File: config.mk
export PLATFORM = ihp-sg13g2
export DESIGN_NAME = ls_mem_port_sched_flat
export DESIGN_NICKNAME = d
export VERILOG_FILES = /design/src/rtl/ls_mem_port_sched_pkg.sv /design/src/rtl/ls_mem_port_sched_if.sv /design/src/rtl/ls_mem_port_sched_starve_ctr.sv /design/src/rtl/ls_mem_port_sched.sv /design/src/flat_wrapper.sv
export SDC_FILE = /design/constraint.sdc
export NUM_CORES = 1
export LEC_CHECK = 0
export ABC_AREA = 0
export BUFFER_PORTS_ARGS = -buffer_cell sg13g2_buf_2
export CAP_MARGIN = 10
export CORE_ASPECT_RATIO = 1.4
export CORE_UTILIZATION = 25
export DETAILED_ROUTE_END_ITERATION = 10
export PLACE_DENSITY = 0.5
export SYNTH_ARGS = -nofsm -noshare
export SYNTH_HDL_FRONTEND = slang
export SYNTH_SLANG_ARGS = --single-unit
export TNS_END_PERCENT = 50
File: constraint.sdc
create_clock -name clk -period 1.5 [get_ports clk]
set_input_delay 0.075 -clock clk [delete_from_list [all_inputs] [get_ports clk]]
set_output_delay 0.075 -clock clk [all_outputs]
set_load 0.02 [all_outputs]
File: src/rtl/ls_mem_port_sched_pkg.sv
// rtl/ls_mem_port_sched_pkg.sv - shared FSM encoding and default widths for the load/store port scheduler
package ls_pkg;

    localparam int unsigned LS_ADDR_W     = 16;
    localparam int unsigned LS_DATA_W     = 16;
    localparam int unsigned LS_INDX_W     = 6;
    localparam int unsigned LS_PHY_W      = 6;
    localparam int unsigned LS_STARVE_MAX = 8;

    typedef enum logic [1:0] {
        IDLE    = 2'd0,
        LD_WAIT = 2'd1,
        ST_WAIT = 2'd2
    } state_t;

endpackage

File: src/rtl/ls_mem_port_sched_if.sv
// rtl/ls_mem_port_sched_if.sv - memory-side request/response bus between the scheduler and mem_sys
interface ls_mem_port_sched_if #(
    parameter int unsigned ADDR_W = ls_pkg::LS_ADDR_W,
    parameter int unsigned DATA_W = ls_pkg::LS_DATA_W
);
    logic              mem_rd;
    logic              mem_wrt;
    logic [ADDR_W-1:0] mem_addr;
    logic [DATA_W-1:0] mem_wdata;
    logic              mem_vld;
    logic [DATA_W-1:0] mem_rdata;

    modport master (
        output mem_rd, mem_wrt, mem_addr, mem_wdata,
        input  mem_vld, mem_rdata
    );

    modport slave (
        input  mem_rd, mem_wrt, mem_addr, mem_wdata,
        output mem_vld, mem_rdata
    );
endinterface

File: src/rtl/ls_mem_port_sched_starve_ctr.sv
// rtl/ls_mem_port_sched_starve_ctr.sv - store starvation counter; raises st_pri when the store queue must win
module ls_starve_ctr #(
    parameter int unsigned STARVE_MAX = ls_pkg::LS_STARVE_MAX
) (
    input  logic clk,
    input  logic rst_n,
    input  logic i_st_req,
    input  logic i_st_gnt,
    input  logic i_sq_full,
    output logic o_st_pri
);
    logic [7:0] r_cnt;

    // Counts only uninterrupted waiting; any gap in st_req restarts the wait.
    always_ff @(posedge clk or negedge rst_n) begin
        if (!rst_n) begin
            r_cnt <= 8'd0;
        end else if (!i_st_req || i_st_gnt) begin
            r_cnt <= 8'd0;
        end else if (r_cnt != 8'hFF) begin
            r_cnt <= r_cnt + 8'd1;
        end
    end

    assign o_st_pri = i_sq_full | (r_cnt >= 8'(STARVE_MAX));
endmodule

File: src/rtl/ls_mem_port_sched.sv
// rtl/ls_mem_port_sched.sv - arbitrates the single memory port between load and store queues
// Optional perf counters (loads, stores, forced store grants) under LSPS_PERF_CNT_EN.
module ls_mem_port_sched
    import ls_pkg::*;
#(
    parameter int unsigned ADDR_W     = LS_ADDR_W,
    parameter int unsigned DATA_W     = LS_DATA_W,
    parameter int unsigned INDX_W     = LS_INDX_W,
    parameter int unsigned PHY_W      = LS_PHY_W,
    parameter int unsigned STARVE_MAX = LS_STARVE_MAX
) (
    input  logic              clk,
    input  logic              rst_n,
    input  logic              i_flsh,
    input  logic              i_ld_req,
    input  logic [ADDR_W-1:0] i_ld_addr,
    input  logic [INDX_W-1:0] i_ld_indx,
    input  logic [PHY_W-1:0]  i_ld_phy,
    output logic              o_ld_gnt,
    input  logic              i_st_req,
    input  logic [ADDR_W-1:0] i_st_addr,
    input  logic [DATA_W-1:0] i_st_data,
    input  logic              i_sq_full,
    output logic              o_st_gnt,
    ls_mem_port_sched_if.master m_mem,
    output logic              o_vld_ld,
    output logic              o_reg_wrt_ld,
    output logic [DATA_W-1:0] o_data_ld,
    output logic [INDX_W-1:0] o_indx_ld,
    output logic [PHY_W-1:0]  o_phy_addr_ld,
    output logic              o_str_iss,
    output logic              o_busy
`ifdef LSPS_PERF_CNT_EN
    ,
    output logic [15:0]       o_ld_cnt,
    output logic [15:0]       o_st_cnt,
    output logic [15:0]       o_sq_prio_cnt
`endif
);
    state_t            r_state;
    logic              r_kill;
    logic              r_cool;
    logic              r_mem_rd;
    logic              r_mem_wrt;
    logic [ADDR_W-1:0] r_mem_addr;
    logic [DATA_W-1:0] r_mem_wdata;
    logic [INDX_W-1:0] r_cap_indx;
    logic [PHY_W-1:0]  r_cap_phy;
    logic              r_vld_ld;
    logic [DATA_W-1:0] r_data_ld;
    logic [INDX_W-1:0] r_indx_ld;
    logic [PHY_W-1:0]  r_phy_ld;
    logic              r_str_iss;

    logic w_st_pri;
    logic w_can_gnt;
    logic w_st_gnt;
    logic w_ld_gnt;

    ls_starve_ctr #(.STARVE_MAX(STARVE_MAX)) u_starve (
        .clk       (clk),
        .rst_n     (rst_n),
        .i_st_req  (i_st_req),
        .i_st_gnt  (w_st_gnt),
        .i_sq_full (i_sq_full),
        .o_st_pri  (w_st_pri)
    );

    // r_cool blocks the cycle right after a completion so grants are spaced 3 cycles apart.
    assign w_can_gnt = rst_n & (r_state == IDLE) & ~r_cool;
    assign w_st_gnt  = w_can_gnt & i_st_req & (w_st_pri | ~i_ld_req | i_flsh);
    assign w_ld_gnt  = w_can_gnt & i_ld_req & ~i_flsh & ~w_st_gnt;

    always_ff @(posedge clk or negedge rst_n) begin
        if (!rst_n) begin
            r_state     <= IDLE;
            r_kill      <= 1'b0;
            r_cool      <= 1'b0;
            r_mem_rd    <= 1'b0;
            r_mem_wrt   <= 1'b0;
            r_mem_addr  <= '0;
            r_mem_wdata <= '0;
            r_cap_indx  <= '0;
            r_cap_phy   <= '0;
            r_vld_ld    <= 1'b0;
            r_data_ld   <= '0;
            r_indx_ld   <= '0;
            r_phy_ld    <= '0;
            r_str_iss   <= 1'b0;
        end else begin
            r_vld_ld  <= 1'b0;
            r_str_iss <= 1'b0;
            r_cool    <= 1'b0;
            case (r_state)
                IDLE: begin
                    if (w_st_gnt) begin
                        r_state     <= ST_WAIT;
                        r_mem_wrt   <= 1'b1;
                        r_mem_addr  <= i_st_addr;
                        r_mem_wdata <= i_st_data;
                    end else if (w_ld_gnt) begin
                        r_state    <= LD_WAIT;
                        r_mem_rd   <= 1'b1;
                        r_mem_addr <= i_ld_addr;
                        r_cap_indx <= i_ld_indx;
                        r_cap_phy  <= i_ld_phy;
                    end
                end
                LD_WAIT: begin
                    if (i_flsh) begin
                        r_kill <= 1'b1;
                    end
                    if (m_mem.mem_vld) begin
                        r_state  <= IDLE;
                        r_mem_rd <= 1'b0;
                        r_kill   <= 1'b0;
                        r_cool   <= 1'b1;
                        // A flush seen at any point of the wait squashes the writeback.
                        if (!(r_kill || i_flsh)) begin
                            r_vld_ld  <= 1'b1;
                            r_data_ld <= m_mem.mem_rdata;
                            r_indx_ld <= r_cap_indx;
                            r_phy_ld  <= r_cap_phy;
                        end
                    end
                end
                ST_WAIT: begin
                    if (m_mem.mem_vld) begin
                        r_state   <= IDLE;
                        r_mem_wrt <= 1'b0;
                        r_cool    <= 1'b1;
                        r_str_iss <= 1'b1;
                    end
                end
                default: r_state <= IDLE;
            endcase
        end
    end

    assign o_ld_gnt        = w_ld_gnt;
    assign o_st_gnt        = w_st_gnt;
    assign m_mem.mem_rd    = r_mem_rd;
    assign m_mem.mem_wrt   = r_mem_wrt;
    assign m_mem.mem_addr  = r_mem_addr;
    assign m_mem.mem_wdata = r_mem_wdata;
    assign o_vld_ld        = r_vld_ld;
    assign o_reg_wrt_ld    = r_vld_ld;
    assign o_data_ld       = r_data_ld;
    assign o_indx_ld       = r_indx_ld;
    assign o_phy_addr_ld   = r_phy_ld;
    assign o_str_iss       = r_str_iss;
    assign o_busy          = (r_state != IDLE);

`ifdef LSPS_PERF_CNT_EN
    logic [15:0] r_ld_cnt;
    logic [15:0] r_st_cnt;
    logic [15:0] r_sq_prio_cnt;

    always_ff @(posedge clk or negedge rst_n) begin
        if (!rst_n) begin
            r_ld_cnt      <= 16'd0;
            r_st_cnt      <= 16'd0;
            r_sq_prio_cnt <= 16'd0;
        end else begin
            if (r_state == LD_WAIT && m_mem.mem_vld) r_ld_cnt <= r_ld_cnt + 16'd1;
            if (r_state == ST_WAIT && m_mem.mem_vld) r_st_cnt <= r_st_cnt + 16'd1;
            if (w_st_gnt && w_st_pri) r_sq_prio_cnt <= r_sq_prio_cnt + 16'd1;
        end
    end

    assign o_ld_cnt      = r_ld_cnt;
    assign o_st_cnt      = r_st_cnt;
    assign o_sq_prio_cnt = r_sq_prio_cnt;
`endif
endmodule
File: src/flat_wrapper.sv
// flat-port wrapper written by rule: the top's interface ports become plain ports
module ls_mem_port_sched_flat import ls_pkg::*;
#(
    parameter int unsigned ADDR_W     = LS_ADDR_W,
    parameter int unsigned DATA_W     = LS_DATA_W,
    parameter int unsigned INDX_W     = LS_INDX_W,
    parameter int unsigned PHY_W      = LS_PHY_W,
    parameter int unsigned STARVE_MAX = LS_STARVE_MAX
)
  (clk, rst_n, i_flsh, i_ld_req, i_ld_addr, i_ld_indx, i_ld_phy, o_ld_gnt, i_st_req, i_st_addr, i_st_data, i_sq_full, o_st_gnt, o_vld_ld, o_reg_wrt_ld, o_data_ld, o_indx_ld, o_phy_addr_ld, o_str_iss, o_busy, m_mem_mem_rd, m_mem_mem_wrt, m_mem_mem_addr, m_mem_mem_wdata, m_mem_mem_vld, m_mem_mem_rdata);
  ls_mem_port_sched_if #(.ADDR_W(ADDR_W), .DATA_W(DATA_W)) m_mem_i ();
  input  logic clk;
  input  logic rst_n;
  input  logic i_flsh;
  input  logic i_ld_req;
  input  logic [ADDR_W-1:0] i_ld_addr;
  input  logic [INDX_W-1:0] i_ld_indx;
  input  logic [PHY_W-1:0] i_ld_phy;
  output logic o_ld_gnt;
  input  logic i_st_req;
  input  logic [ADDR_W-1:0] i_st_addr;
  input  logic [DATA_W-1:0] i_st_data;
  input  logic i_sq_full;
  output logic o_st_gnt;
  output logic o_vld_ld;
  output logic o_reg_wrt_ld;
  output logic [DATA_W-1:0] o_data_ld;
  output logic [INDX_W-1:0] o_indx_ld;
  output logic [PHY_W-1:0] o_phy_addr_ld;
  output logic o_str_iss;
  output logic o_busy;
  output wire logic [$bits(m_mem_i.mem_rd)-1:0] m_mem_mem_rd;
  output wire logic [$bits(m_mem_i.mem_wrt)-1:0] m_mem_mem_wrt;
  output wire logic [$bits(m_mem_i.mem_addr)-1:0] m_mem_mem_addr;
  output wire logic [$bits(m_mem_i.mem_wdata)-1:0] m_mem_mem_wdata;
  input wire logic [$bits(m_mem_i.mem_vld)-1:0] m_mem_mem_vld;
  input wire logic [$bits(m_mem_i.mem_rdata)-1:0] m_mem_mem_rdata;
  assign m_mem_mem_rd = m_mem_i.mem_rd;
  assign m_mem_mem_wrt = m_mem_i.mem_wrt;
  assign m_mem_mem_addr = m_mem_i.mem_addr;
  assign m_mem_mem_wdata = m_mem_i.mem_wdata;
  assign m_mem_i.mem_vld = m_mem_mem_vld;
  assign m_mem_i.mem_rdata = m_mem_mem_rdata;
  ls_mem_port_sched #(.ADDR_W(ADDR_W), .DATA_W(DATA_W), .INDX_W(INDX_W), .PHY_W(PHY_W), .STARVE_MAX(STARVE_MAX)) u_core (.clk(clk), .rst_n(rst_n), .i_flsh(i_flsh), .i_ld_req(i_ld_req), .i_ld_addr(i_ld_addr), .i_ld_indx(i_ld_indx), .i_ld_phy(i_ld_phy), .o_ld_gnt(o_ld_gnt), .i_st_req(i_st_req), .i_st_addr(i_st_addr), .i_st_data(i_st_data), .i_sq_full(i_sq_full), .o_st_gnt(o_st_gnt), .m_mem(m_mem_i), .o_vld_ld(o_vld_ld), .o_reg_wrt_ld(o_reg_wrt_ld), .o_data_ld(o_data_ld), .o_indx_ld(o_indx_ld), .o_phy_addr_ld(o_phy_addr_ld), .o_str_iss(o_str_iss), .o_busy(o_busy));
endmodule
File: ihp-sg13g2_excerpts/config.mk
# From ihp-sg13g2/config.mk (excerpt)
# The design's config.mk overrides what is set with ?=.
export DONT_USE_CELLS += \
sg13g2_lgcp_1 \
sg13g2_sighold \
sg13g2_slgcp_1 \
sg13g2_dfrbp_2
export IO_PLACER_V ?= Metal2
export IO_PLACER_H ?= Metal3
export MIN_ROUTING_LAYER    ?= Metal2
export MAX_ROUTING_LAYER    ?= Metal5
File: ihp-sg13g2_excerpts/tech.lef
# From ihp-sg13g2/lef/sg13g2_tech.lef (excerpt)
LAYER Metal1
  TYPE ROUTING ;
  DIRECTION HORIZONTAL ;
  PITCH 0.42 ;
  WIDTH 0.16 ;
END Metal1
LAYER Metal2
  TYPE ROUTING ;
  DIRECTION VERTICAL ;
  PITCH 0.48 ;
  WIDTH 0.20 ;
END Metal2
LAYER Metal3
  TYPE ROUTING ;
  DIRECTION HORIZONTAL ;
  PITCH 0.42 ;
  WIDTH 0.20 ;
END Metal3
LAYER Metal4
  TYPE ROUTING ;
  DIRECTION VERTICAL ;
  PITCH 0.48 ;
  WIDTH 0.20 ;
END Metal4
LAYER Metal5
  TYPE ROUTING ;
  DIRECTION HORIZONTAL ;
  PITCH 0.42 ;
  WIDTH 0.20 ;
END Metal5
# From ihp-sg13g2/lef/sg13g2_stdcell.lef (excerpt)
SITE CoreSite
  CLASS CORE ;
  SIZE 0.48 BY 3.78 ;
END CoreSite
File: ihp-sg13g2_excerpts/setRC.tcl
# From ihp-sg13g2/setRC.tcl (excerpt)
# kohm/um and pF/um, for estimates until the routed wires are extracted.
set_layer_rc -layer Metal2 -resistance 2.53519E-03 -capacitance 1.69121E-04
set_layer_rc -layer Metal3 -resistance 1.54329E-03 -capacitance 1.82832E-04
set_layer_rc -layer Metal4 -resistance 6.31424E-04 -capacitance 1.66454E-04
set_layer_rc -layer Metal5 -resistance 6.84051E-04 -capacitance 8.57431E-05
set_wire_rc -signal -resistance 2.07259E-03 -capacitance 1.73072E-04
set_wire_rc -clock -resistance 2.48603E-03 -capacitance 1.44812E-04
File: ihp-sg13g2_excerpts/cells.lib
/* Excerpt of the cell library that the flow read, with its values unchanged. Cells: for some kinds
   of gate, the type with the most instances after synthesis of the first run. It also covers part
   of the worst setup path after layout of the first run. Some of that path's arcs have their delay
   table, in full. The other tables are samples, cut to their first index points. Other cells,
   attributes and tables are omitted. */
/* ihp-sg13g2/lib/sg13g2_stdcell_typ_1p20V_25C.lib */
library (sg13g2_stdcell_typ_1p20V_25C) {
  delay_model : table_lookup;
  capacitive_load_unit (1,pf);
  leakage_power_unit : "1pW";
  time_unit : "1ns";
  voltage_unit : "1V";
  input_threshold_pct_fall : 50;
  input_threshold_pct_rise : 50;
  nom_temperature : 25;
  nom_voltage : 1.2;
  output_threshold_pct_fall : 50;
  output_threshold_pct_rise : 50;
  slew_lower_threshold_pct_fall : 20;
  slew_lower_threshold_pct_rise : 20;
  slew_upper_threshold_pct_fall : 80;
  slew_upper_threshold_pct_rise : 80;
  operating_conditions (sg13g2_stdcell_typ_1p20V_25C) {
    process : 1;
    temperature : 25;
    voltage : 1.2;
  }
  lu_table_template (TIMING_DELAY_7x7ds1) {
    variable_1 : input_net_transition;
    variable_2 : total_output_net_capacitance;
  }
  power_lut_template (passive_POWER_7x1ds1) {
    variable_1 : input_transition_time;
  }
  cell (sg13g2_and2_2) {
    area : 10.8864;
    pin (X) {
      direction : "output";
      function : "(A*B)";
      timing () {
        related_pin : "A";
        timing_sense : positive_unate;
        timing_type : combinational;
        cell_fall (TIMING_DELAY_7x7ds1) {
          index_1 ("0.0186, 0.0966, 0.174, 0.3294, 0.6408, 1.263, 2.5074");
          index_2 ("0.001, 0.0468, 0.078, 0.1296, 0.216, 0.36, 0.6");
          values ( \
            "0.0697202, 0.133796, 0.169138, 0.226703, 0.322643, 0.482358, 0.748029", \
            "0.107872, 0.173003, 0.208541, 0.266091, 0.36202, 0.521536, 0.787212", \
            "0.134047, 0.201221, 0.236696, 0.294344, 0.390263, 0.549864, 0.815429", \
            "0.172151, 0.244054, 0.279942, 0.337329, 0.433132, 0.592437, 0.85808", \
            "0.225193, 0.306963, 0.342876, 0.400576, 0.49614, 0.654882, 0.919966", \
            "0.291678, 0.388663, 0.427727, 0.486373, 0.580926, 0.737878, 1.00277", \
            "0.375154, 0.493895, 0.537541, 0.598657, 0.694231, 0.852727, 1.11755" \
          );
        }
      }
    }
    pin (A) {
      direction : "input";
      capacitance : 0.00253864;
      rise_capacitance : 0.00254264;
      fall_capacitance : 0.00253463;
    }
    pin (B) {
      direction : "input";
      capacitance : 0.00255322;
      rise_capacitance : 0.00261141;
      fall_capacitance : 0.00249503;
    }
  }
  cell (sg13g2_dfrbpq_1) {
    area : 48.9888;
    cell_leakage_power : 510.516;
    pin (Q) {
      direction : "output";
      function : "IQ";
      timing () {
        related_pin : "CLK";
        timing_sense : non_unate;
        timing_type : rising_edge;
        cell_fall (TIMING_DELAY_7x7ds1) {
          index_1 ("0.0186, 0.0966, 0.174, 0.3294, 0.6408, 1.263, 2.5074");
          index_2 ("0.001, 0.0234, 0.039, 0.0648, 0.108, 0.18, 0.3");
          values ( \
            "0.154285, 0.209118, 0.243731, 0.300859, 0.396453, 0.555453, 0.820278", \
            "0.191894, 0.246853, 0.281603, 0.338701, 0.434144, 0.593605, 0.857955", \
            "0.217177, 0.272107, 0.306819, 0.363899, 0.459339, 0.618299, 0.883161", \
            "0.253708, 0.308658, 0.343414, 0.400468, 0.495945, 0.654813, 0.919667", \
            "0.304544, 0.359502, 0.394272, 0.451322, 0.546755, 0.705678, 0.97054", \
            "0.373717, 0.428682, 0.463415, 0.520528, 0.615938, 0.774976, 1.03977", \
            "0.460282, 0.51517, 0.549932, 0.607023, 0.702482, 0.861511, 1.12629" \
          );
        }
      }
    }
    pin (CLK) {
      direction : "input";
      capacitance : 0.00276968;
      rise_capacitance : 0.00296935;
      fall_capacitance : 0.00253673;
      internal_power () {
        rise_power (passive_POWER_7x1ds1) {
          index_1 ("0.0186, 0.0966, 0.174");
          values ( \
            "0.0110468, 0.0106605, 0.0106869" \
          );
        }
      }
    }
    pin (D) {
      direction : "input";
      capacitance : 0.00141962;
      rise_capacitance : 0.00140953;
      fall_capacitance : 0.00142972;
    }
    pin (RESET_B) {
      direction : "input";
      capacitance : 0.00508666;
      rise_capacitance : 0.00509659;
      fall_capacitance : 0.00507838;
    }
    ff (IQ,IQN) {
      clear : "RESET_B'";
      clocked_on : "CLK";
      next_state : "D";
    }
  }
  cell (sg13g2_mux2_1) {
    area : 18.144;
    cell_leakage_power : 246.339;
    pin (X) {
      direction : "output";
      function : "(!S*A0)+(S*A1)";
    }
    pin (A0) {
      direction : "input";
      capacitance : 0.00278055;
      rise_capacitance : 0.00282301;
      fall_capacitance : 0.00273808;
    }
    pin (A1) {
      direction : "input";
      capacitance : 0.00288461;
      rise_capacitance : 0.0029269;
      fall_capacitance : 0.00284232;
    }
    pin (S) {
      direction : "input";
      capacitance : 0.00505031;
      rise_capacitance : 0.00509659;
      fall_capacitance : 0.00500403;
    }
  }
  cell (sg13g2_o21ai_1) {
    area : 9.072;
    cell_leakage_power : 126.64;
    pin (Y) {
      direction : "output";
      function : "!((A1+A2)*B1)";
    }
    pin (A1) {
      direction : "input";
      capacitance : 0.00337155;
      rise_capacitance : 0.00346418;
      fall_capacitance : 0.00327892;
    }
    pin (A2) {
      direction : "input";
      capacitance : 0.0033406;
      rise_capacitance : 0.00352754;
      fall_capacitance : 0.00315366;
    }
    pin (B1) {
      direction : "input";
      capacitance : 0.00320963;
      rise_capacitance : 0.00329962;
      fall_capacitance : 0.00311964;
    }
  }
  cell (sg13g2_or4_1) {
    area : 14.5152;
    pin (X) {
      direction : "output";
      function : "(A+B+C+D)";
      timing () {
        related_pin : "C";
        timing_sense : positive_unate;
        timing_type : combinational;
        cell_fall (TIMING_DELAY_7x7ds1) {
          index_1 ("0.0186, 0.0966, 0.174, 0.3294, 0.6408, 1.263, 2.5074");
          index_2 ("0.001, 0.0234, 0.039, 0.0648, 0.108, 0.18, 0.3");
          values ( \
            "0.166238, 0.252877, 0.294672, 0.356589, 0.454799, 0.615515, 0.882243", \
            "0.191865, 0.279143, 0.320768, 0.382448, 0.481033, 0.642073, 0.908289", \
            "0.213231, 0.301363, 0.343039, 0.405562, 0.50387, 0.664672, 0.931329", \
            "0.247228, 0.338341, 0.380683, 0.443769, 0.542969, 0.704174, 0.971078", \
            "0.297217, 0.393971, 0.437515, 0.501449, 0.600507, 0.762731, 1.03029", \
            "0.365647, 0.474943, 0.520786, 0.586176, 0.686071, 0.84759, 1.11574", \
            "0.463388, 0.592386, 0.643482, 0.712625, 0.816076, 0.978397, 1.24595" \
          );
        }
      }
    }
    pin (A) {
      direction : "input";
      capacitance : 0.00258785;
      rise_capacitance : 0.00260102;
      fall_capacitance : 0.00257468;
    }
    pin (B) {
      direction : "input";
      capacitance : 0.00249715;
      rise_capacitance : 0.00253225;
      fall_capacitance : 0.00246206;
    }
    pin (C) {
      direction : "input";
      capacitance : 0.00246439;
      rise_capacitance : 0.00251537;
      fall_capacitance : 0.00241342;
    }
    pin (D) {
      direction : "input";
      capacitance : 0.00238229;
      rise_capacitance : 0.00248657;
      fall_capacitance : 0.00227801;
    }
  }
}
* After elaboration in Yosys (flattened, before gate mapping)
Index checks and enable logic that the tools add are counted.
** Cells by class
- Muxes and demuxes :: 22
- Add/sub/neg operators :: 1
- Equal/unequal tests :: 10
- Order comparisons :: 1
- Reduce and logical (&&, ||, !) cells :: 19
- Bitwise logic cells :: 15
** Operators by type and width (count)
- 16-bit two-way mux :: 2
- 8-bit two-way mux :: 2
- 1-bit two-way mux :: 12
- 2-bit nonzero test :: 6
- 2-bit inequality test, second input constant :: 5
- 3-bit AND reduction :: 3
- 8-bit by 1-bit adder with 8-bit output, second input constant :: 1
- 8-bit by 4-bit >= comparator with 1-bit output, second input constant :: 1
- 8-bit inequality test, second input constant :: 1
- 2-bit AND reduction :: 4
- 1-bit bitwise AND :: 7
- 2-bit two-way mux :: 3
- 1-bit NOT :: 5
- 1-bit case mux with 2 select lines :: 2
- 2-bit case mux with 2 select lines :: 1
- 4-bit AND reduction :: 1
- 3-bit inequality test, second input constant :: 1
- 1-bit bitwise OR :: 3
- 2-bit by 1-bit == test with 1-bit output, second input constant :: 1
- 2-bit == test, second input constant :: 1
- 2-bit logical NOT :: 1
- 1-bit logical OR :: 2
- 2-bit by 1-bit inequality test with 1-bit output, second input constant :: 1
- 2-bit OR reduction :: 1
- 1-bit logical NOT :: 1
** Storage, ports and cells
- Output and inout bits :: 68
- Flip-flop bits (word level) :: 88
- Input port bits :: 83
- Logic and storage cells :: 83

* Depth between registers and ports, before layout
Gate-level depths: netlist of the first run.
- Depth after elaboration :: 10
- Mapped depth :: 7

* Cells and area by module
From an unflattened synthesis of the first run, not the netlist that was laid out.
** Unflattened totals
- Cell total of the unflattened synthesis :: 285
- Area, all modules :: 6711.5 sq um
** Modules (own cells, without submodules)
- ls_mem_port_sched :: times used 1, cells each 241, area an instance 5951.2 sq um
- ls_starve_ctr :: times used 1, cells each 44, area an instance 760.2 sq um

* Worst setup path before layout of the first run
No wires, ideal clock.
- Path type :: reg2reg
- Start point :: register u_core.u_starve.r_cnt[6]
- End point :: register u_core.r_cap_indx[5]
- Data arrival time :: 1.159 ns
- Library setup time :: 0.122 ns
- Setup slack :: 0.219 ns
- Required time :: 1.378 ns
- Cell stages (with the launch flop) :: 7
- Path through :: dfrbpq_1 -> or4_1 -> or4_1 -> buf_4 -> a21oi_2 -> buf_4 -> mux2_1
** Between the ends
- Word-level cells in the longest chain between the ends :: 8
** Ends and longest elaborated chain
- start: declaration :: RTL line ls_mem_port_sched_starve_ctr.sv:12 : logic [7:0] r_cnt;
- start signal: assignment :: RTL line ls_mem_port_sched_starve_ctr.sv:21 : r_cnt <= r_cnt + 8'd1;
- 8-bit by 4-bit >= comparator with 1-bit output :: RTL line ls_mem_port_sched_starve_ctr.sv:25 : assign o_st_pri = i_sq_full | (r_cnt >= 8'(STARVE_MAX));
- 1-bit bitwise OR :: RTL line ls_mem_port_sched_starve_ctr.sv:25
- 1-bit bitwise OR (2 in a row) :: RTL line ls_mem_port_sched.sv:71 : assign w_st_gnt = w_can_gnt & i_st_req & (w_st_pri | ~i_ld_req | i_flsh);
- 1-bit bitwise AND :: RTL line ls_mem_port_sched.sv:71
- 1-bit NOT (no source line)
- 1-bit bitwise AND :: RTL line ls_mem_port_sched.sv:72 : assign w_ld_gnt = w_can_gnt & i_ld_req & ~i_flsh & ~w_st_gnt;
- named net o_ld_gnt :: RTL line flat_wrapper.sv:19 : output logic o_ld_gnt;
- 3-bit AND reduction (no source line)
- end signal: assignment :: RTL line ls_mem_port_sched.sv:105 : r_cap_indx <= i_ld_indx;
- end: declaration :: RTL line ls_mem_port_sched.sv:47 : logic [INDX_W-1:0] r_cap_indx;
The timed path passes the listed nets, and every way through them passes these cells.
A chain may end at the register's enable or synchronous reset.

* Worst setup path after layout of the first run
- Start point :: register u_core.u_starve.r_cnt[6]
- End point :: output o_st_gnt
** Between the ends
- Word-level cells in the longest chain between the ends :: 5
** Ends and longest elaborated chain
- 8-bit by 4-bit >= comparator with 1-bit output :: RTL line ls_mem_port_sched_starve_ctr.sv:25
- 1-bit bitwise OR :: RTL line ls_mem_port_sched_starve_ctr.sv:25
- 1-bit bitwise OR (2 in a row) :: RTL line ls_mem_port_sched.sv:71
- 1-bit bitwise AND :: RTL line ls_mem_port_sched.sv:71
- end: declaration :: RTL line flat_wrapper.sv:24 : output logic o_st_gnt;
No other way between the ends.

* Cells and area after synthesis of the first run, for the excerpt's cell types
** Instances and area
- dfrbpq_1 :: count 88, area 4311.0 sq um
- mux2_1 :: count 56, area 1016.1 sq um
- o21ai_1 :: count 35, area 317.5 sq um
- or4_1 :: count 2, area 29.0 sq um
- other types (24) :: count 138, area 1244.7 sq um
- total :: count 319, area 6918.3 sq um

* Slew, load and delay along the final worst setup path of the first run
Extracted parasitics: loads include the wires, and delays are computed at the effective capacitance, not at the whole load.
** Start of the path
- Path type :: reg2out
- Clock arrival at the launching flip-flop :: 0.2898 ns
** Arc by arc
- dfrbpq_1 :: pins CLK to Q, edge in and out rise to fall, input wire delay 0.0000 ns, input transition 0.0289 ns, fanout 4, load 0.0143 pF, arc delay 0.1918 ns
- or4_1 :: pins B to X, edge in and out fall to fall, input wire delay 0.0001 ns, input transition 0.0520 ns, fanout 2, load 0.0108 pF, arc delay 0.2305 ns
- or4_1 :: pins C to X, edge in and out fall to fall, input wire delay 0.0001 ns, input transition 0.0654 ns, fanout 4, load 0.0176 pF, arc delay 0.2458 ns
- and2_2 :: pins A to X, edge in and out fall to fall, input wire delay 0.0002 ns, input transition 0.0906 ns, fanout 2, load 0.0138 pF, arc delay 0.1231 ns
- buf_2 :: pins A to X, edge in and out fall to fall, input wire delay 0.0004 ns, input transition 0.0368 ns, fanout 8, load 0.0468 pF, arc delay 0.1307 ns
- buf_2 :: pins A to X, edge in and out fall to fall, input wire delay 0.0009 ns, input transition 0.0808 ns, fanout 1, load 0.0239 pF, arc delay 0.1210 ns
** End of the path
- Data arrival time :: 1.3348 ns
- Required time :: 1.4250 ns
- Setup slack :: 0.0902 ns

==> results of run 1 <==
## Yosys cell counts
library cell and n:
nand2b_1 6, inv_1 20, nand2_1 3, buf_4 4
xor2_1 1, and4_1 1, o21ai_1 35, a21oi_1 10
buf_2 2, nor2_1 4, nand4_1 1, nor3_2 1
buf_1 17, and2_1 3, xnor2_1 1, nor4_1 16
mux2_1 56, nor2b_1 4, and3_1 1, or4_1 2
a21oi_2 1, or3_1 1, nand3_1 33, a21o_1 2
or2_1 2, nor4_2 1, nor3_1 3, dfrbpq_1 88
## power groups by stage
stage	registers, uW	logic, uW	clock network [uW]
finish	4370	1550	2360
global placement	4390	1450	0
floorplan	4670	476	0
global route	4430	1660	2500
detailed placement	4410	1460	0
CTS	4380	1570	2420
## final timing paths
check | startpoint | end | slack (ns) | cells after the start
max | u_core.u_starve.r_cnt[6] | o_st_gnt | 0.09 | 5
min | i_st_addr[4] | u_core.m_mem.mem_addr[4] | 0.02 | 3
max reg2reg | u_core.r_state[0] | u_core.o_data_ld[2] | 0.15 | 6
min reg2reg | u_core.r_kill | u_core.r_kill | 0.28 | 2
max in group asynchronous | rst_n | u_core.o_indx_ld[5] | 0.21 | 6
min in group asynchronous | rst_n | u_core.o_data_ld[7] | 0.35 | 2
## layout make-up
class                      count  area share, %
sequential                    88           42.1
timing repair buffer         257           26.6
multi-input combinational    188           22.5
clock buffer                  17           7.32
inverter                      20           1.06
clock inverter                 8          0.426
## metrics by stage
stage / std cells / worst slack (ns) / util, % / TNS, ns
finish: 578 / 0.0902 / 37.9 / 0
global route: 578 / -0.00699 / 37.9 / -0.00699
CTS: 574 / 0.0362 / 37.8 / 0
detailed placement: 487 / 0.0926 / 31.1 / 0
global placement: 487 / 0.173 / 31.1 / 0
floorplan: 319 / 0.219 / - / 0
## state kept, by name (all words and copies together) (netlist names), 2 cells and up
name,flops
u_core.m_mem.mem_addr,16
u_core.m_mem.mem_wdata,16
u_core.o_data_ld,16
u_core.o_indx_ld,6
u_core.o_phy_addr_ld,6
u_core.r_cap_indx,6
u_core.r_cap_phy,6
u_core.r_state,2
u_core.u_starve.r_cnt,8
## worst max-delay path, cell delays in order, from the launching register on
cell and delay, ns:
dfrbpq_1 0.19, or4_1 0.23, or4_1 0.25, and2_2 0.12, buf_2 0.13, buf_2 0.12
## metal layers
metal	GRT usage [%]	up-vias	share of wire (%)
Metal5	0	-	0
Metal4	0	0	1.3
Metal1	-	1707	-
Metal3	8.19	43	42
Metal2	14.6	1381	57
## cell families (layout without fill, tap and decap cells)
| kind of cell | count (synthesis) | after routing | synth area share (%) |
|---|---|---|---|
| DFF | 88 | 88 | 62.3 |
| and+or+nand+nor | 82 | 82 | 11.6 |
| muxes | 56 | 56 | 14.7 |
| AOI/OAI and AO/OA | 48 | 48 | 6.48 |
| buffers and inverters | 43 | 302 | 4.46 |
| xor gates and xnor gates | 2 | 2 | 0.420 |
## repair_timing
action,4_1_cts,5_1_grt
hold buffers,61,0
setup endpoints to repair,1,2
setup buffers,1,4
endpoints found under the hold margin,62,0
pin swaps,0,1
resized for setup,1,0
==> metrics.txt, run 1 <==
most common cell after layout, fill and taps aside buf_2; Area growth syn-to-layout 47.9%; Sequential Power Share 52.8%; DRC Markers 0; RSZ-0062 raised after global routing true; Net Sw Frac 21.1%; number of max-cap violations 0; status complete, but fails checks; yosys synthesis warning count 1; area share of the largest cell type after synthesis 62.3%; WL Metal2 9510 um; max-fanout violation count 1; synthesized area 6920 um^2; H-tree depth 4; Mapped Nets 402; All-Layer GR Usage 5.53%; die area 40,700 um^2; Data arrival, critical path 1.33 ns; CP Launch Type flip-flop; Yosys cell types 28; relative slew slack 86.6%; sw power 1750 uW; clock slew at reported path FFs 0.03 ns; element type at the critical path end output pin; first-pass GRT wire length 25,000 um; Skew-Pair Late Insertion Delay 0.29 ns; final total power 8270 uW; Crit Path Category flip-flop to output pin; placed inst area 8400 um^2; CTS Root Cell buf_8; num rows 51; ANT nets after route 0; # diodes 0; final net count 655; Cell Pwr Density 809 nW/um^2; Longest Clk Path Bufs 2; Yosys top cell by area dfrbpq_1; core area 27,000 um^2; Metal3 wire len 6920 um; Metal4 WL post-DR 224 um; global route overflow 0; design area 10,200 um^2; pin count of the biggest net entering global routing 17; post-synthesis register bit count 88; Max Freq 709 MHz; DRT iter0 DRCs 131; worst slew pin tran 0.337 ns; Critical Path RT 1.42 ns; clock buffer count from CTS 17; via count 3,131; synth top area cells dfrbpq_1 (62%), mux2_1 (15%), o21ai_1 (4.6%); WL final 16,700 um; Sink Count 88; Starting Density 25.6%; dpl hpwl 12,800 um; I/O pins 151; final hold vios 0; Slew Limit Fails 0; share of cells above drive strength 1 30.8%; # setup viols final 0; CTS tree done; post-synthesis sequential area ratio 62.3%; width of the die 176 um; port bufs 150; Syn Inst Count 319; GPL Wtd Cong 0.518; vias in the first global route 3,502; minimum clock period after layout 1.41 ns; register area 4310 um^2; initial antenna violation count 0; Tcrit/Tclk final 94.0%; Mean Syn Cell Area 21.7 um^2; Routed WL per cell 28.8 um; internal power 6530 uW; Max VDD drop 10.8 mV; Taps Inserted 0; Worst Skew 0.00417 ns; failing checks fanout limit; Fillers 1,667; Clk pwr share 28.5%; multi-input logic area 2300 um^2; worst min path class input port to flip-flop; DRT Pass-1 Iters 4; most frequent cells in the layout buf_2 (156), dfrbpq_1 (88), dlygate4sd3_1 (61), mux2_1 (56), buf_1 (39); hold_ws 0.0181 ns; LEAKAGE 1.13 uW; die height 232 um; combinational group share of total power 18.7%; Vias/cell 5.42; peak fanout along the critical path 8
(Power assumes the default switching activity.)
==> run 2: changes to the inputs <==
- ABC_AREA: 0 -> 1
==> run 2 against run 1 <==
  * The run still ends with fanout limit unresolved
  * Count of clock-buffer cells in the layout did not move
  * Combinational power barely moved
  * Via count rose by 5.7%
  * Flip-flop and latch count did not move
  * Clock skew rose by 0.0023 ns
  * Wire length fell by 2.7%
  * Largest power group unchanged
  * Highest routed layer is now Metal5
==> metrics.txt, run 2 <==
ANT nets after route 0; Starting Density 25.4%; Fillers 1,651; H-tree depth 4; Sequential Power Share 52.4%; Clk pwr share 28.7%; minimum clock period after layout 1.38 ns; Taps Inserted 0; max incr delay on CP 0.38 ns; final hold vios 0; clock buffer count from CTS 17; Vias/cell 5.09; combinational group share of total power 18.9%; Slew Limit Fails 0; Area growth syn-to-layout 51.8%; port bufs 150; core area 26,800 um^2; pin count of the biggest net entering global routing 17; Data arrival, critical path 1.56 ns; yosys synthesis warning count 1; initial antenna violation count 0; post-synthesis sequential area ratio 63.2%; I/O pins 151; CP Launch Type flip-flop; Routed WL per cell 24.9 um; post-synthesis register bit count 88; synth top area cells dfrbpq_1 (63%), nand2_1 (8.4%), nand3_1 (5.3%); # diodes 0; Worst Skew 0.00648 ns; Mean Syn Cell Area 18.2 um^2; Main synth FF type dfrbpq_1; All-Layer GR Usage 5.61%; WL final 16,200 um; status complete, but fails checks; sw power 1810 uW; cell family with most CP delay buffers and inverters; vias in the first global route 3,659; DRT iter0 DRCs 124; final total power 8260 uW; worst min path class input port to flip-flop; via count 3,309; DRC Markers 0; failing checks fanout limit; CTS tree done; Metal4 WL post-DR 63 um; hold_sp i_st_addr[5]; dpl hpwl 12,300 um; global route overflow 0; synthesized area 6820 um^2; max-fanout violation count 1; first-pass GRT wire length 25,000 um; Skew-Pair Late Insertion Delay 0.30 ns; CP max-delay cell dlygate4sd3_1; Sink Count 88; most frequent cell after synthesis dfrbpq_1; Mapped Nets 457; width of the die 175 um; Net Sw Frac 21.9%; Yosys cell types 26; CTS Root Cell buf_8; worst slew pin tran 0.250 ns; CP bufs+invs 4; most frequent cells in the layout buf_2 (151), dfrbpq_1 (88), nand2_1 (79), dlygate4sd3_1 (76), inv_1 (52); area share of the largest cell type after synthesis 63.2%; final core occ 38.6%; hold_ws 0.0214 ns; Syn Inst Count 374; peak fanout along the critical path 8; sequence of cells on the critical path inv_2 -> nand2_2 -> nand2b_2 -> inv_4 -> o21ai_1 -> buf_1 -> nand2_1 -> nand3_1 -> dlygate4sd3_1; Cell Pwr Density 798 nW/um^2; Max Freq 727 MHz; Crit Path Category flip-flop to flip-flop; RSZ-0062 raised after global routing false; LEAKAGE 1.12 uW; num rows 51; final net count 727; Yosys top cell by area dfrbpq_1; number of max-cap violations 0; most common cell after layout, fill and taps aside buf_2; die area 40,200 um^2; Critical Path RT 1.68 ns; share of cells above drive strength 1 29.7%; element type at the critical path end flip-flop; WL Metal2 8660 um; GPL Wtd Cong 0.540; Tcrit/Tclk final 91.7%; Longest Clk Path Bufs 2; DRT Pass-1 Iters 4; Crit Reg-Reg Startpoint u_core.r_state[0]; setup TNS 0 ns; internal power 6450 uW; top cells by count, synth dfrbpq_1 (88), nand2_1 (79), inv_1 (44); die height 230 um; clock slew at reported path FFs 0.03 ns; Max VDD drop 16.5 mV; relative slew slack 90.0%; Metal3 wire len 7470 um; critical path launch point u_core.r_state[0]; # setup viols final 0
==> run 2: cell count changes in the layout (fill, tap and decap cells not counted), sizes merged, moves of 4 or more <==
cell         previous run  this run
a21oi                  11        15
nand3                  33        40
dlygate4sd3            61        76
buf                   213       208
nor4                   17         0
inv                    28        58
nand2                   3        87
nor2                    4        18
mux2                   56        16
o21ai                  35        31
==> run 2: area by class of cell <==
| type | count | area [um^2] | share of cell area, % |
|---|---|---|---|
| clock buffers | 17 | 749 | 7.24 |
| clock inverters | 8 | 43.5 | 0.421 |
| inverters | 50 | 290 | 2.81 |
| multi-input cells | 220 | 2030 | 19.6 |
| flip-flops and latches | 88 | 4310 | 41.7 |
| repair buffers | 267 | 2920 | 28.3 |
==> run 2: worst paths after layout <==
kind	depth (start not counted)	slack (ns)	to
max	9	0.12	u_core.m_mem.mem_addr[6]
min	3	0.02	u_core.m_mem.mem_addr[5]
max reg2reg	9	0.12	u_core.m_mem.mem_addr[6]
min reg2reg	2	0.28	u_core.r_kill
max in group asynchronous	4	0.67	u_core.m_mem.mem_wdata[1]
min in group asynchronous	1	0.03	u_core.o_phy_addr_ld[3]
==> run 2: metal layers <==
metal	vias up	part of all wire (%)	GRT usage, %
Metal1	1813	-	-
Metal2	1480	53	14.0
Metal3	14	46	9.02
Metal4	2	0.39	0
Metal5	-	0.086	0
==> run 2: repair_timing <==
action / CTS / global route
hold buffers: 76 / 0
gates resized for setup: 0 / 1
setup buffers: 0 / 1
hold endpoints to repair: 61 / 0
endpoints found under the setup margin: 0 / 1
==> run 2: cells by family after synthesis <==
family	share of synthesized area [%]
flops	63.2
simple gates	18.8
compound gates	6.47
buf+inv	7.00
mux	4.26
xor+xnor	0.213
==> run 2: tightest hold or removal path, stage by stage <==
cell	delay [ns]
buf_2	0.07
nand3_1	0.06
nand3_1	0.08
==> run 2: metrics by stage <==
stage / setup slack (ns) / instance area [um^2] / std cells
floorplan: 0.528 / 6820 / 374
global placement: 0.271 / 8300 / 548
detailed placement: 0.262 / 8300 / 548
CTS: 0.0362 / 10300 / 649
global route: 0.00735 / 10300 / 650
finish: 0.125 / 10300 / 650
==> run 2: power by group through the flow <==
stage / combinational [uW] / sequential, uW / clock, uW
floorplan: 438 / 4650 / 0
global placement: 1440 / 4350 / 0
detailed placement: 1450 / 4360 / 0
CTS: 1580 / 4340 / 2430
global route: 1710 / 4380 / 2520
finish: 1560 / 4330 / 2370
==> run 3: changes to the inputs <==
- BUFFER_PORTS_ARGS: -buffer_cell sg13g2_buf_2 -> not set
- DONT_BUFFER_PORTS: not set -> 1
- PLACE_DENSITY: 0.5 -> 0.43
==> run 3 against run 2 <==
  * The flow still finishes with violations (fanout limit)
  * Global-route usage down 0.17 points
  * Critical path depth is the same
  * Clock skew is essentially flat
  * Largest cell class unchanged
==> metrics.txt, run 3 (synthesis results as in run 2) <==
status complete, but fails checks; failing checks fanout limit; I/O pins 151; Max VDD drop 22.3 mV; max-fanout violation count 1; core area 26,800 um^2; worst min path class input port to flip-flop; worst slew pin tran 0.286 ns; Skew-Pair Late Insertion Delay 0.29 ns; # setup viols final 0; All-Layer GR Usage 5.44%; Metal3 wire len 7290 um; sequence of cells on the critical path inv_2 -> nand2_2 -> nand2b_2 -> nor2_2 -> nand2_2 -> inv_4 -> nand2_1 -> nand3_1 -> dlygate4sd3_1; CP Launch Type flip-flop; Slew Limit Fails 0; DRT iter0 DRCs 131; Vias/cell 5.59; final hold vios 0; Sink Count 88; global route overflow 0; DRC Markers 0; minimum clock period after layout 1.38 ns; H-tree depth 4; final net count 585; peak fanout along the critical path 8; Taps Inserted 0; # diodes 0; CTS tree done; Longest Clk Path Bufs 2; port bufs 0; LEAKAGE 1.18 uW; setup ws final 0.116 ns; most frequent cells in the layout dfrbpq_1 (88), dlygate4sd3_1 (84), nand2_1 (79), inv_1 (52), nand3_1 (40); clock buffer count from CTS 17; Cell Pwr Density 865 nW/um^2; final total power 7880 uW; multi-input logic area 2030 um^2; first-pass GRT wire length 23,400 um; RSZ-0062 raised after global routing false; CP max-delay cell dlygate4sd3_1; CP bufs+invs 3; initial antenna violation count 0; max incr delay on CP 0.36 ns; die area 40,200 um^2; vias in the first global route 3,040; Fillers 1,714; dpl hpwl 11,000 um; setup TNS 0 ns; pin count of the biggest net entering global routing 36; clock slew at reported path FFs 0.03 ns; Starting Density 25.4%; Area growth syn-to-layout 33.7%; number of max-cap violations 0; via count 2,840; WL Metal2 9240 um; die height 230 um; most common cell after layout, fill and taps aside dfrbpq_1; register area 4310 um^2; element type at the critical path end flip-flop; Worst Skew 0.00624 ns; GPL Wtd Cong 0.550; width of the die 175 um; Crit Path Category flip-flop to flip-flop; Metal4 WL post-DR 142 um; Routed WL per cell 32.8 um; share of cells above drive strength 1 8.66%; CTS Root Cell buf_8; Post-Place Setup Slack 0.271 ns; Data arrival, critical path 1.56 ns; relative slew slack 88.6%; DRT Pass-1 Iters 4; ANT nets after route 0; Max Freq 723 MHz; Critical Path RT 1.67 ns; WL final 16,700 um; crit-path most repeated cell nand2_2; num rows 51; Tcrit/Tclk final 92.3%; cell family with most CP delay simple AND/OR/NAND/NOR gates
-- run 3: cell type report --
| cell class | count | share of cell area [%] |
|---|---|---|
| inverters | 50 | 3.19 |
| clock inverters | 8 | 0.478 |
| multi-input cells | 220 | 22.3 |
| clock buffers | 17 | 8.22 |
| flip-flops and latches | 88 | 47.3 |
| repair buffers | 125 | 18.5 |
-- run 3: stage by stage --
stage | cell area [um^2] | hold WS [ns] | instances | utilization [%]
5_1_grt | 9110 | 0.0306 | 508 | 34.0
3_3_place_gp | 6830 | 0.187 | 384 | 25.4
4_1_cts | 8990 | 0.00756 | 493 | 33.5
6_report | 9110 | 0.0235 | 508 | 34.0
2_1_floorplan | 6820 | 0.172 | 374 | -
3_5_place_dp | 6830 | 0.193 | 384 | 25.4
-- run 3: repair_timing --
item,4_1_cts,5_1_grt
hold endpoints to repair,90,0
setup buffers,0,3
hold buffers,84,0
resized for setup,0,2
endpoints found under the setup margin,0,2
-- run 3: power breakdown --
part           internal (uW)  switching, uW
sequential              4130            631
clock                   1610            763
combinational            411            340
total                   6150           1730
-- run 3: path summary, 6_finish.rpt --
kind	start	endpoint	slack [ns]	depth (start not counted)
max	u_core.r_state[1]	u_core.m_mem.mem_addr[8]	0.12	9
min	i_st_req	u_core.u_starve.r_cnt[7]	0.02	3
max reg2reg	u_core.r_state[1]	u_core.m_mem.mem_addr[8]	0.12	9
min reg2reg	u_core.r_cap_indx[1]	u_core.r_cap_indx[1]	0.29	2
max in group asynchronous	rst_n	u_core.m_mem.mem_addr[2]	0.35	4
min in group asynchronous	rst_n	u_core.u_starve.r_cnt[4]	0.37	1
-- run 3: layer usage --
layer   up-vias  global-route usage [%]  part of all wire, %
Metal5        -                       0                    0
Metal4        0                       0                 0.85
Metal3       32                    8.40                   44
Metal2     1273                    14.1                   55
Metal1     1535                       -                    -
-- run 3: worst min-delay path: stages --
cell and delay (ns):
inv_1 0.05, a21oi_2 0.07, and2_1 0.09
